### config.mk
export PLATFORM = asap7
export DESIGN_NAME = gamepad_command_scheduler_flat
export DESIGN_NICKNAME = d
export VERILOG_FILES = /design/src/rtl/gamepad_pkg.sv /design/src/rtl/gamepad_command_scheduler_if.sv /design/src/rtl/cmd_fifo.sv /design/src/rtl/gamepad_command_scheduler.sv /design/src/flat_wrapper.sv
export SDC_FILE = /design/constraint.sdc
export NUM_CORES = 1
export LEC_CHECK = 0
export BUFFER_PORTS_ARGS = -buffer_cell BUFx2_ASAP7_75t_R
export CAP_MARGIN = 25
export CORE_UTILIZATION = 45
export CORNER = TC
export CTS_BUF_LIST = BUFx16f_ASAP7_75t_R
export CTS_CLUSTER_DIAMETER = 20
export DETAILED_ROUTE_END_ITERATION = 8
export PLACE_DENSITY = 0.7
export SYNTH_ARGS = -nofsm -noshare
export SYNTH_HDL_FRONTEND = slang
export SYNTH_SLANG_ARGS = --single-unit
### constraint.sdc
# times in ps, capacitances in fF
create_clock -name clk -period 373 [get_ports clk]
set_input_delay 74.6 -clock clk [delete_from_list [all_inputs] [get_ports clk]]
set_output_delay 74.6 -clock clk [all_outputs]
set_load 10 [all_outputs]
### src/rtl/gamepad_pkg.sv
// Shared constants for the gamepad command scheduler: button bit positions,
// command codes and the fixed arbitration priority.
// Latency: n/a (constants and combinational helpers only). Backpressure: n/a.
package gamepad_pkg;

  // Bit positions in the decoded 12-bit button vector
  localparam int BTN_UP    = 0;
  localparam int BTN_DOWN  = 1;
  localparam int BTN_LEFT  = 2;
  localparam int BTN_RIGHT = 3;
  localparam int BTN_A     = 4;
  localparam int BTN_B     = 5;
  localparam int BTN_C     = 6;
  localparam int BTN_X     = 7;
  localparam int BTN_Y     = 8;
  localparam int BTN_Z     = 9;
  localparam int BTN_START = 10;
  localparam int BTN_MODE  = 11;

  typedef logic [3:0] cmd_t;

  localparam cmd_t CMD_NONE  = 4'd0;
  localparam cmd_t CMD_UP    = 4'd1;
  localparam cmd_t CMD_DOWN  = 4'd2;
  localparam cmd_t CMD_LEFT  = 4'd3;
  localparam cmd_t CMD_RIGHT = 4'd4;
  localparam cmd_t CMD_A     = 4'd5;
  localparam cmd_t CMD_B     = 4'd6;
  localparam cmd_t CMD_C     = 4'd7;
  localparam cmd_t CMD_START = 4'd8;

  // Highest-priority command among the set bits: START > A > B > C > UP >
  // DOWN > LEFT > RIGHT. X, Y, Z and Mode never map to a command.
  function automatic cmd_t prio_cmd(input logic [11:0] v);
    cmd_t c;
    c = CMD_NONE;
    if      (v[BTN_START]) c = CMD_START;
    else if (v[BTN_A])     c = CMD_A;
    else if (v[BTN_B])     c = CMD_B;
    else if (v[BTN_C])     c = CMD_C;
    else if (v[BTN_UP])    c = CMD_UP;
    else if (v[BTN_DOWN])  c = CMD_DOWN;
    else if (v[BTN_LEFT])  c = CMD_LEFT;
    else if (v[BTN_RIGHT]) c = CMD_RIGHT;
    return c;
  endfunction

  // Highest-priority direction among the set bits (used for auto-repeat).
  function automatic cmd_t dir_cmd(input logic [11:0] v);
    cmd_t c;
    c = CMD_NONE;
    if      (v[BTN_UP])    c = CMD_UP;
    else if (v[BTN_DOWN])  c = CMD_DOWN;
    else if (v[BTN_LEFT])  c = CMD_LEFT;
    else if (v[BTN_RIGHT]) c = CMD_RIGHT;
    return c;
  endfunction

endpackage

### src/rtl/gamepad_command_scheduler_if.sv
// Command handshake between the scheduler (master) and the robot motion core.
// Latency: n/a (wires only). Backpressure: cmd_ready low holds the head command.
// Signals: cmd_valid/cmd_code from master, cmd_ready from slave.
interface gamepad_command_scheduler_if;
  logic              cmd_valid;
  gamepad_pkg::cmd_t cmd_code;
  logic              cmd_ready;

  modport master (output cmd_valid, output cmd_code, input cmd_ready);
  modport slave  (input cmd_valid, input cmd_code, output cmd_ready);
endinterface

### src/rtl/cmd_fifo.sv
// Generic synchronous FIFO with push/pop, full/empty, occupancy and drop flag.
// Latency: a pushed entry is visible at the head one cycle after the push edge.
// Backpressure: push while full is dropped (drop_o) unless a pop frees a slot.
// Ports: clk, rst (async, active high), push_i/push_dat_i, pop_i,
//        head_dat_o (0 when empty), empty_o, full_o, count_o, drop_o.
module cmd_fifo #(
  parameter int DEPTH = 4,
  parameter int WIDTH = 4,
  localparam int AW = $clog2(DEPTH),
  localparam int CW = AW + 1
) (
  input  logic             clk,
  input  logic             rst,
  input  logic             push_i,
  input  logic [WIDTH-1:0] push_dat_i,
  input  logic             pop_i,
  output logic [WIDTH-1:0] head_dat_o,
  output logic             empty_o,
  output logic             full_o,
  output logic [CW-1:0]    count_o,
  output logic             drop_o
);

  logic [WIDTH-1:0] mem_q [DEPTH];
  logic [AW-1:0]    wr_ptr_q, rd_ptr_q;
  logic [CW-1:0]    count_q;
  logic             push_ok, pop_ok;

  assign empty_o = (count_q == '0);
  assign full_o  = (count_q == CW'(DEPTH));
  // A pop on empty is ignored, so push+pop on empty only pushes.
  assign pop_ok  = pop_i & ~empty_o;
  // When full, a same-cycle pop frees the slot the push needs.
  assign push_ok = push_i & (~full_o | pop_ok);
  assign drop_o  = push_i & full_o & ~pop_ok;

  assign head_dat_o = empty_o ? '0 : mem_q[rd_ptr_q];
  assign count_o    = count_q;

  always_ff @(posedge clk) begin
    if (push_ok) mem_q[wr_ptr_q] <= push_dat_i;
  end

  always_ff @(posedge clk or posedge rst) begin
    if (rst) begin
      wr_ptr_q <= '0;
      rd_ptr_q <= '0;
      count_q  <= '0;
    end else begin
      if (push_ok) wr_ptr_q <= wr_ptr_q + AW'(1);
      if (pop_ok)  rd_ptr_q <= rd_ptr_q + AW'(1);
      count_q <= count_q + CW'(push_ok) - CW'(pop_ok);
    end
  end

endmodule

### src/rtl/gamepad_command_scheduler.sv
// Frame-rate gamepad sampler: debounce, press detect, priority arbitration,
// auto-repeat, 4-entry command queue. Latency: decided at tick edge T, queued
// at T+1. Backpressure: cmd_ready low holds the head; full queue drops + overflow.
// Ports: clk, Reset (async, active high), vga_vs (async), Botoes[11:0],
//        clear_ovf, cmd (master handshake), fifo_count[2:0], overflow.
module gamepad_command_scheduler
  import gamepad_pkg::*;
#(
  parameter int DEBOUNCE_FRAMES = 2,
  parameter int REPEAT_FRAMES   = 15,
  parameter int FIFO_DEPTH      = 4
) (
  input  logic                               clk,
  input  logic                               Reset,
  input  logic                               vga_vs,
  input  logic [11:0]                        Botoes,
  input  logic                               clear_ovf,
  gamepad_command_scheduler_if.master        cmd,
  output logic [2:0]                         fifo_count,
  output logic                               overflow
);

  localparam int CW = $clog2(FIFO_DEPTH) + 1;

  logic        vs_s1_q, vs_s2_q, vs_prev_q;
  logic        tick;
  logic [11:0] last_sample_q, last_sample_d;
  logic [11:0] stable_q, stable_d;
  logic [3:0]  stab_cnt_q, stab_cnt_d;
  cmd_t        held_q, held_d;
  logic [5:0]  rep_cnt_q, rep_cnt_d;
  logic        push_q, push_d;
  cmd_t        push_code_q, push_code_d;
  logic        overflow_q;
  cmd_t        press_cmd;

  logic          fifo_empty, fifo_full, fifo_drop, pop;
  logic [CW-1:0] fifo_cnt;
  cmd_t          head_code;

  // Falling edge of the synchronised vsync marks one frame.
  assign tick = vs_prev_q & ~vs_s2_q;

  always_comb begin
    last_sample_d = last_sample_q;
    stable_d      = stable_q;
    stab_cnt_d    = stab_cnt_q;
    held_d        = held_q;
    rep_cnt_d     = rep_cnt_q;
    push_d        = 1'b0;
    push_code_d   = CMD_NONE;
    press_cmd     = CMD_NONE;
    if (tick) begin
      if (Botoes == last_sample_q) begin
        if (stab_cnt_q < 4'(DEBOUNCE_FRAMES)) stab_cnt_d = stab_cnt_q + 4'd1;
      end else begin
        stab_cnt_d    = 4'd1;
        last_sample_d = Botoes;
      end
      if (stab_cnt_d >= 4'(DEBOUNCE_FRAMES)) stable_d = Botoes;

      press_cmd = prio_cmd(stable_d & ~stable_q);

      held_d = dir_cmd(stable_d);
      if (held_d == held_q && held_d != CMD_NONE) rep_cnt_d = rep_cnt_q + 6'd1;
      else                                        rep_cnt_d = 6'd0;

      // Press edge wins over a repeat falling in the same frame; the repeat
      // period restarts either way.
      if (rep_cnt_d == 6'(REPEAT_FRAMES)) begin
        rep_cnt_d   = 6'd0;
        push_d      = 1'b1;
        push_code_d = held_d;
      end
      if (press_cmd != CMD_NONE) begin
        push_d      = 1'b1;
        push_code_d = press_cmd;
      end
    end
  end

  always_ff @(posedge clk or posedge Reset) begin
    if (Reset) begin
      vs_s1_q       <= 1'b1;
      vs_s2_q       <= 1'b1;
      vs_prev_q     <= 1'b1;
      last_sample_q <= '0;
      stable_q      <= '0;
      stab_cnt_q    <= '0;
      held_q        <= CMD_NONE;
      rep_cnt_q     <= '0;
      push_q        <= 1'b0;
      push_code_q   <= CMD_NONE;
      overflow_q    <= 1'b0;
    end else begin
      vs_s1_q       <= vga_vs;
      vs_s2_q       <= vs_s1_q;
      vs_prev_q     <= vs_s2_q;
      last_sample_q <= last_sample_d;
      stable_q      <= stable_d;
      stab_cnt_q    <= stab_cnt_d;
      held_q        <= held_d;
      rep_cnt_q     <= rep_cnt_d;
      push_q        <= push_d;
      push_code_q   <= push_code_d;
      // A drop in the same cycle as clear_ovf keeps the flag set.
      if (fifo_drop)      overflow_q <= 1'b1;
      else if (clear_ovf) overflow_q <= 1'b0;
    end
  end

  assign pop = ~fifo_empty & cmd.cmd_ready;

  cmd_fifo #(
    .DEPTH (FIFO_DEPTH),
    .WIDTH (4)
  ) u_fifo (
    .clk        (clk),
    .rst        (Reset),
    .push_i     (push_q),
    .push_dat_i (push_code_q),
    .pop_i      (pop),
    .head_dat_o (head_code),
    .empty_o    (fifo_empty),
    .full_o     (fifo_full),
    .count_o    (fifo_cnt),
    .drop_o     (fifo_drop)
  );

  assign cmd.cmd_valid = ~fifo_empty;
  assign cmd.cmd_code  = head_code;
  assign fifo_count    = 3'(fifo_cnt);
  assign overflow      = overflow_q;

endmodule

### src/flat_wrapper.sv
// flat-port wrapper written by rule: the top's interface ports become plain ports
module gamepad_command_scheduler_flat import gamepad_pkg::*;
#(
  parameter int DEBOUNCE_FRAMES = 2,
  parameter int REPEAT_FRAMES   = 15,
  parameter int FIFO_DEPTH      = 4
)
  (clk, Reset, vga_vs, Botoes, clear_ovf, fifo_count, overflow, cmd_cmd_valid, cmd_cmd_code, cmd_cmd_ready);
  gamepad_command_scheduler_if cmd_i ();
  input  logic clk;
  input  logic Reset;
  input  logic vga_vs;
  input  logic [11:0] Botoes;
  input  logic clear_ovf;
  output logic [2:0] fifo_count;
  output logic overflow;
  output wire logic [$bits(cmd_i.cmd_valid)-1:0] cmd_cmd_valid;
  output wire logic [$bits(cmd_i.cmd_code)-1:0] cmd_cmd_code;
  input wire logic [$bits(cmd_i.cmd_ready)-1:0] cmd_cmd_ready;
  assign cmd_cmd_valid = cmd_i.cmd_valid;
  assign cmd_cmd_code = cmd_i.cmd_code;
  assign cmd_i.cmd_ready = cmd_cmd_ready;
  gamepad_command_scheduler #(.DEBOUNCE_FRAMES(DEBOUNCE_FRAMES), .REPEAT_FRAMES(REPEAT_FRAMES), .FIFO_DEPTH(FIFO_DEPTH)) u_core (.clk(clk), .Reset(Reset), .vga_vs(vga_vs), .Botoes(Botoes), .clear_ovf(clear_ovf), .cmd(cmd_i), .fifo_count(fifo_count), .overflow(overflow));
endmodule
==> key figures, run 1 <==
Hold path
  – Class of the worst hold path: input port to flip-flop

GRT
  – Grt total ovfl: 0
  – Global Route Usage Sum: 0.0695
  – Largest net degree at the start of global routing: 32
  – First-pass GRT wire length: 1530 um
  – Number of global-route vias before repair: 3373

Cells and area
  – Area delta synth->final: 19.4%
  – # nets final: 482
  – Antenna diodes: 0
  – Share of cells above drive strength 1: 0.352
  – Final core occ: 0.552

STA
  – Unrepaired setup endpoints after global routing: no
  – Hold violation count in the final report: 0
  – Setup total negative slack: 0 ps
  – Tcrit/Tclk final: 0.953
  – Slew Limit Headroom: 0.527
  – Clock Skew: 5.05 ps
  – Slew Limit Fails: 0
  – Fin crit period: 355 ps
  – Final setup viols: 0
  – Worst slew pin tran: 152 ps
  – Fmax: 2810 MHz

Yosys
  – Cell variety after synth: 36
  – Synth area leader: DFFASRHQNx1
  – Avg Cell Area, Syn: 0.145 sq um
  – Register area share after synthesis: 0.425
  – Post-Syn Area: 54.7 sq um
  – Seq cells post-synth: 65
  – Yosys top cell area share: 0.340
  – Yosys Warn Count: 1
  – Mapped Cells: 377
  – Synth top area cells: DFFASRHQNx1 (34%), DFFHQNx1 (8.5%), OA21x2 (6.3%)

Power and ir drop
  – Worst vdd ir: 0.00790 V
  – Leakage: 51.9 nW
  – Power Dens Cells: 12200 mW/mm^2

Run
  – Max-cap violation count: 0

Worst setup path
  – Max FO, Critical Path: 7
  – Critical path data required time: 401 ps
  – Critical path class: flip-flop to flip-flop
  – CP startpoint kind: flip-flop
  – CP Capture Type: flip-flop
  – Arrival @ worst endpoint: 383 ps

Drt
  – First-pass detailed-route iteration total: 4
  – Routed wire per std cell: 1.66 um
  – Final wirelength: 909 um
  – Routed vias/inst: 6.43
  – Final antenna-violating net count: 0
  – Via count: 3532
  – DRC: 0
  – Drt initial violations: 41

Clocking
  – Worst skew pair latency: 49 ps
  – Clock buffer depth: 2
  – Post-CTS resize count: 0
  – CTS H-tree depth: 3
  – CTS tree: done
  – CTS Hold Bufs: 0
  – Total setup buffers inserted after CTS: 0
  – Root buffer cell: BUFx16f
  – CTS clock-pin slew for the worst setup and hold paths: 11 ps
  – Num CTS Buffers: 9
  – CTS Sinks: 65

Floorplan
  – DIE HEIGHT: 13.0 um
  – Placeable Area: 118 sq um
  – Initial Utilization: 0.462
  – Die area: 170 sq um
  – Io pins: 26
  – Floorplan row count: 40
  – Die Wd: 13.0 um

Status
  – Outcome: finished clean

Place
  – Detail Placement HPWL: 684 um
  – Final GP Congestion: 0.543
  – Port bufs: 25
## path summary, 6_finish.rpt
kind	from	endpoint	slack [ps]	depth (start not counted)
min in group asynchronous	Reset	u_core.u_fifo.count_o[0]	57	2
max reg2reg	u_core.last_sample_q[5]	u_core.rep_cnt_q[3]	18	7
min	vga_vs	u_core.vs_s1_q	29	1
min reg2reg	u_core.vs_s1_q	u_core.vs_s2_q	48	1
max	u_core.last_sample_q[5]	u_core.rep_cnt_q[3]	18	7
max in group asynchronous	Reset	u_core.stable_q[3]	213	3
## power by group
part,total (mW),switching [mW],internal (mW)
sequential,0.224,0.0225,0.201
combinational,0.249,0.137,0.111
clock,0.326,0.102,0.224
## synth_stat cells, drive strengths merged
cell type	count
NAND2	34
AO31	1
BUF	16
DFFHQN	16
AO22	2
DFFASRHQN	49
AO21	11
AND4	12
XNOR2	19
OAI21	2
FA	1
AO32	2
OR3	8
AND5	6
XOR2	14
AND2	18
OR5	1
NOR2	11
INV	43
OA31	2
AO221	3
TIEHI	1
AO211	3
OA21	34
AOI21	23
OR2	3
OA211	10
AND3	23
AOI22	1
OR4	7
OAI22	1
## worst max-delay path: stages (launching register included)
cell	delay [ps]
DFFASRHQNx1	70
XOR2x2	42
AND4x1	47
AND5x1	50
AO211x2	27
OA211x2	38
AND4x1	35
AO211x2	25
## per-layer routing
metal,vias to the layer above,wire length [um],track usage
M4,16,66,0.0232
M5,0,17,0.0210
M7,-,0,0
M3,135,481,0.147
M6,0,0,0
M2,1977,344,0.148
M1,1404,-,-
## layout make-up
| cell class | count | area, sq um |
|---|---|---|
| fill | 601 | 53.1 |
| multi-input combinational | 252 | 28.0 |
| sequential | 65 | 23.2 |
| clock buffer | 12 | 3.85 |
| timing repair buffer | 44 | 3.48 |
| tap | 80 | 2.33 |
| tie | 49 | 2.14 |
| inverter | 43 | 1.95 |
| clock inverter | 4 | 0.306 |
## stage by stage
step	hold WS (ps)	setup WS [ps]	instances	power [mW]	area [sq um]
global placement	47.4	0.475	533	0.473	61.1
global route	27.6	11.0	549	0.821	65.3
finish	29.3	17.7	549	0.798	65.3
detailed placement	47.8	-0.864	533	0.476	61.1
CTS	27.1	19.3	549	0.802	65.3
floorplan	46.6	2.23	425	0.443	56.9
## registers in the layout (all words and copies together), names as in the netlist
register and cells:
u_core.vs_prev_q 1, u_core.vs_s1_q 1, u_core.u_fifo.wr_ptr_q 2, u_core.overflow 1, u_core.stab_cnt_q 4, u_core.vs_s2_q 1
u_core.held_q 3, u_core.u_fifo.mem_q 16, u_core.rep_cnt_q 6, u_core.u_fifo.rd_ptr_q 2, u_core.u_fifo.count_o 3, u_core.push_code_q 4
u_core.push_q 1, u_core.stable_q 8, u_core.last_sample_q 12
## cells in the final DEF (no fill, tap or decap), types with 2 or more instances in the layout
master       Yosys  final
AND2x2          17     17
AND3x1          23     23
AND4x1          12     12
AND5x1           6      6
AO211x2          3      3
AO21x1          11     11
AO221x1          3      3
AO32x1           2      2
AOI21x1         23     23
BUFx16f          0     12
BUFx2           11     25
BUFx3            0     19
DFFASRHQNx1     49     49
DFFHQNx1        16     16
INVx1           43     40
INVx2            0      4
INVx5            0      2
NAND2x1         34     34
NOR2x1          11     11
OA211x2         10     10
OA21x2          34     34
OA31x2           2      2
OAI21x1          2      2
OR2x2            3      3
OR3x1            8      8
OR4x1            6      6
TIEHIx1          1     49
XNOR2x1          4      4
XNOR2x2         15     15
XOR2x2          14     14
## kinds of logic after synthesis
family          share of synthesized area
fa+ha+maj                         0.00373
compound gates                      0.203
other cells                      0.000800
buf+inv                            0.0624
simple gates                        0.207
flops                               0.425
xor+xnor                           0.0978
Note: power is estimated with default switching activity, not from simulation.
==> run 2, diff against run 1 <==
--- a/config.mk
+++ b/config.mk
@@ -12,7 +12,7 @@
 export CTS_BUF_LIST = BUFx16f_ASAP7_75t_R
 export CTS_CLUSTER_DIAMETER = 20
 export DETAILED_ROUTE_END_ITERATION = 8
-export PLACE_DENSITY = 0.7
+export PLACE_DENSITY = 0.75
 export SYNTH_ARGS = -nofsm -noshare
 export SYNTH_HDL_FRONTEND = slang
 export SYNTH_SLANG_ARGS = --single-unit
==> key figures, run 2 (synthesized netlist as in run 1, its figures left out) <==
STA
  – Fmax: 2750 MHz
  – Final setup viols: 0
  – Hold violation count in the final report: 0
  – Clock Skew: 3.86 ps
  – Slew Limit Headroom: 0.566
  – Tcrit/Tclk final: 0.974
  – Worst slew pin tran: 139 ps
  – Setup total negative slack: 0 ps
  – Slew Limit Fails: 0
  – Unrepaired setup endpoints after global routing: no
  – Fin crit period: 363 ps

Clocking
  – Total setup buffers inserted after CTS: 0
  – Num CTS Buffers: 9
  – CTS Sinks: 65
  – Post-CTS resize count: 0
  – CTS clock-pin slew for the worst setup and hold paths: 11 ps
  – CTS Hold Bufs: 0
  – Worst skew pair latency: 47 ps
  – CTS H-tree depth: 3
  – Clock buffer depth: 2
  – Root buffer cell: BUFx16f
  – CTS tree: done

Floorplan
  – Die Wd: 13.0 um
  – Placeable Area: 118 sq um
  – Io pins: 26
  – DIE HEIGHT: 13.0 um
  – Die area: 170 sq um
  – Initial Utilization: 0.462
  – Floorplan row count: 40

Worst setup path
  – CP Cell Sequence: XOR2x2, AND4x1, AND5x1, AO211x2, OA211x2, AND4x1, AO211x2
  – Kind of cell adding the most delay to the critical path: simple AND/OR/NAND/NOR gates
  – Cells on worst reg2reg path: 7
  – Critical path class: flip-flop to flip-flop
  – Slowest CP cell: DFFASRHQNx1
  – Worst reg2reg startpoint: u_core.last_sample_q[5]
  – Beginning of the critical path: u_core.last_sample_q[5]
  – Critical path data required time: 400 ps
  – CP max stage delay: 71 ps
  – CP startpoint kind: flip-flop
  – Arrival @ worst endpoint: 390 ps
  – Max FO, Critical Path: 7
  – Crit. path cell count: 7
  – CP Capture Type: flip-flop
  – Worst Path Buf+Inv: 0

Cells and area
  – Top flop regs: u_core.u_fifo.mem_q (16), u_core.last_sample_q (12), u_core.stable_q (8)
  – Antenna diodes: 0
  – Max reg flops: 16
  – # nets final: 480
  – Area delta synth->final: 18.4%
  – Commonest non-fill, non-tap cells in the layout: DFFASRHQNx1 (49), TIEHIx1 (49), INVx1 (39)
  – Final std cells w/o fill: 547
  – Final instance area: 64.8 sq um
  – Layout filler cell count: 580
  – Biggest register: u_core.u_fifo.mem_q
  – Share of cells above drive strength 1: 0.351
  – Final core occ: 0.547

Drt
  – Routed M4 length: 64 um
  – M3 WL: 473 um
  – DRC: 0
  – Drt initial violations: 115
  – Routed wire per std cell: 1.64 um
  – Final wirelength: 895 um
  – M2 wire length: 337 um
  – Final antenna-violating net count: 0
  – Routed vias/inst: 6.53
  – Via count: 3571
  – First-pass detailed-route iteration total: 4

Place
  – Final GP Congestion: 0.552
  – Dpl cells: 531
  – Post-Place Cell Area: 61.0 sq um
  – Port bufs: 25
  – Detail Placement HPWL: 684 um

GRT
  – Largest net degree at the start of global routing: 29
  – Global Route Usage Sum: 0.0692
  – Grt total ovfl: 0
  – First-pass GRT wire length: 1510 um
  – Number of global-route vias before repair: 3380

Status
  – Outcome: finished clean

Run
  – Max-cap violation count: 0

Power and ir drop
  – Leakage: 50.6 nW
  – Worst vdd ir: 0.00658 V
  – Overall power: 0.752 mW
  – Power Dens Cells: 11600 mW/mm^2

Hold path
  – Class of the worst hold path: input port to flip-flop
  – Cells on Worst Hold Path: 1
  – Min-Delay Startpoint: vga_vs
-- run 2: power breakdown --
group	switching [mW]	internal, mW
logic	0.128	0.111
registers	0.0312	0.201
clock network	0.105	0.175
total	0.264	0.488
-- run 2: routing by layer --
metal | up-vias | part of all wire | track usage
M1 | 1401 | - | -
M2 | 2003 | 0.38 | 0.147
M3 | 145 | 0.53 | 0.146
M4 | 22 | 0.072 | 0.0206
M5 | 0 | 0.022 | 0.0237
M6 | 0 | 0 | 0
M7 | - | 0 | 0
-- run 2: worst paths after layout --
kind                            slack [ps]                       end
worst max-delay path                    10       u_core.rep_cnt_q[3]
min in group asynchronous               54  u_core.u_fifo.count_o[0]
worst max register to register          10       u_core.rep_cnt_q[3]
worst min-delay path                    30            u_core.vs_s1_q
worst min register to register          48            u_core.vs_s2_q
max in group asynchronous              231   u_core.last_sample_q[3]
-- run 2: final cells by class --
class                      instances  area, sq um  area share
clock buffer                       9         2.89      0.0446
inverter                          43         1.95      0.0302
timing repair buffer              42         3.37      0.0520
tie                               49         2.14      0.0331
multi-input combinational        252         28.0       0.432
clock inverter                     7        0.860      0.0133
sequential                        65         23.2       0.359
tap                               80         2.33      0.0360
-- run 2: metrics by stage --
| step | hold WS, ps | worst slack (ps) |
|---|---|---|
| 4_1_cts | 27.8 | 11.8 |
| 3_5_place_dp | 48.1 | -3.79 |
| 3_3_place_gp | 47.6 | -1.67 |
| 5_1_grt | 28.7 | 2.44 |
| 2_1_floorplan | 46.6 | 2.23 |
| 6_report | 29.7 | 9.61 |
-- run 2: worst register-to-register path: cells and delay by family (launching register included) --
family | cells | stage delay, ps
simple gates | 3 | 137
compound gates | 3 | 93
flops | 1 | 71
xor+xnor | 1 | 43
==> run 3, diff against run 2 <==
==> constraint.sdc (replaced) <==
# times in ps, capacitances in fF
create_clock -name clk -period 373 [get_ports clk]
set_input_delay 37.3 -clock clk [delete_from_list [all_inputs] [get_ports clk]]
set_output_delay 37.3 -clock clk [all_outputs]
set_load 10 [all_outputs]
==> key figures, run 3 (synthesized netlist as in run 1, its figures left out) <==
GRT
  – First-pass GRT wire length: 1550 um
  – Largest net degree at the start of global routing: 33
  – Number of global-route vias before repair: 3457
  – Global Route Usage Sum: 0.0702
  – Grt total ovfl: 0

Drt
  – DRC: 0
  – Final antenna-violating net count: 0
  – First-pass detailed-route iteration total: 4
  – M2 wire length: 338 um
  – Via count: 3508
  – Drt initial violations: 69
  – M3 WL: 481 um
  – Routed wire per std cell: 1.68 um
  – Routed vias/inst: 6.51
  – Routed M4 length: 65 um
  – Final wirelength: 904 um

Power and ir drop
  – Worst vdd ir: 0.00756 V
  – Overall power: 0.741 mW
  – Power Dens Cells: 11600 mW/mm^2
  – Leakage: 49.2 nW

Worst setup path
  – CP Cell Sequence: XOR2x2, AND4x1, AND5x1, AO211x2, OA211x2, AND4x1, AO211x2
  – Worst Path Buf+Inv: 0
  – Critical path data required time: 400 ps
  – Crit. path cell count: 7
  – Worst reg2reg startpoint: u_core.last_sample_q[6]
  – Beginning of the critical path: u_core.last_sample_q[6]
  – CP startpoint kind: flip-flop
  – Kind of cell adding the most delay to the critical path: simple AND/OR/NAND/NOR gates
  – CP max stage delay: 74 ps
  – Slowest CP cell: DFFASRHQNx1
  – Arrival @ worst endpoint: 387 ps
  – Last element of the critical path: u_core.rep_cnt_q[3]
  – Cells on worst reg2reg path: 7
  – Critical path class: flip-flop to flip-flop
  – Max FO, Critical Path: 7
  – Setup slack, reg-to-reg: 14 ps
  – CP Capture Type: flip-flop
  – Critical R2R Capture: u_core.rep_cnt_q[3]

Clocking
  – CTS Hold Bufs: 2
  – CTS H-tree depth: 3
  – Num CTS Buffers: 9
  – Clock buffer depth: 2
  – CTS Sinks: 65
  – Worst skew pair latency: 48 ps
  – Root buffer cell: BUFx16f
  – CTS tree: done
  – CTS clock-pin slew for the worst setup and hold paths: 11 ps
  – Post-CTS resize count: 0
  – Total setup buffers inserted after CTS: 0

STA
  – Hold violation count in the final report: 0
  – Slew Limit Fails: 0
  – Setup total negative slack: 0 ps
  – Unrepaired setup endpoints after global routing: no
  – Fmax: 2780 MHz
  – Fin worst setup slack: 13.6 ps
  – Slew Limit Headroom: 0.552
  – Worst slew pin tran: 143 ps
  – Clock Skew: 4.02 ps
  – Tcrit/Tclk final: 0.964
  – Final setup viols: 0
  – Fin crit period: 359 ps

Cells and area
  – Top flop regs: u_core.u_fifo.mem_q (16), u_core.last_sample_q (12), u_core.stable_q (8)
  – Biggest register: u_core.u_fifo.mem_q
  – # nets final: 472
  – Max reg flops: 16
  – Area delta synth->final: 16.4%
  – Antenna diodes: 0
  – Final core occ: 0.538
  – Share of cells above drive strength 1: 0.338
  – Commonest non-fill, non-tap cells in the layout: DFFASRHQNx1 (49), TIEHIx1 (49), INVx1 (40)

Place
  – Detail Placement HPWL: 674 um
  – DP Worst Slack: 17.7 ps
  – Port bufs: 25
  – Final GP Congestion: 0.543

Floorplan
  – Die Wd: 13.0 um
  – Floorplan row count: 40
  – Placeable Area: 118 sq um
  – Initial Utilization: 0.462
  – Io pins: 26
  – Die area: 170 sq um
  – DIE HEIGHT: 13.0 um

Hold path
  – Class of the worst hold path: input port to async pin

Run
  – Max-cap violation count: 0

Status
  – Outcome: finished clean
-- run 3: cell type report --
| class | instances | area [sq um] |
|---|---|---|
| Sequential cell | 65 | 23.2 |
| Timing Repair Buffer | 34 | 2.58 |
| Fill cell | 601 | 54.7 |
| Tap cell | 80 | 2.33 |
| Multi-Input combinational cell | 252 | 28.0 |
| Inverter | 43 | 1.95 |
| Clock buffer | 9 | 2.89 |
| Clock inverter | 7 | 0.554 |
| Tie cell | 49 | 2.14 |
-- run 3: worst min-delay path by stage --
stage                                          end  cells past startpoint
final                     u_core.u_fifo.count_o[2]                      2
after floorplan                     u_core.vs_s1_q                      0
after detailed placement            u_core.vs_s1_q                      1
after global placement              u_core.vs_s1_q                      1
after CTS                 u_core.u_fifo.count_o[2]                      2
after global routing      u_core.u_fifo.count_o[2]                      2
-- run 3: power by group --
| group | switching, mW | total [mW] | internal, mW |
|---|---|---|---|
| combinational | 0.127 | 0.235 | 0.108 |
| sequential | 0.0314 | 0.233 | 0.201 |
| clock | 0.100 | 0.273 | 0.173 |
-- run 3: stage by stage --
| stage | std cells | instance area [sq um] | hold WS (ps) |
|---|---|---|---|
| detailed placement | 521 | 60.1 | 42.9 |
| floorplan | 425 | 56.9 | 26.9 |
| global route | 539 | 63.7 | 7.17 |
| global placement | 521 | 60.1 | 43.0 |
| finish | 539 | 63.7 | 7.99 |
| CTS | 539 | 63.7 | 7.06 |
-- run 3: per-layer routing --
| metal | vias up | global-route usage | share of wire |
|---|---|---|---|
| M1 | 1384 | - | - |
| M2 | 1959 | 0.151 | 0.37 |
| M3 | 146 | 0.149 | 0.53 |
| M4 | 19 | 0.0206 | 0.072 |
| M5 | 0 | 0.0227 | 0.021 |
| M6 | 0 | 0 | 0 |
| M7 | - | 0 | 0 |
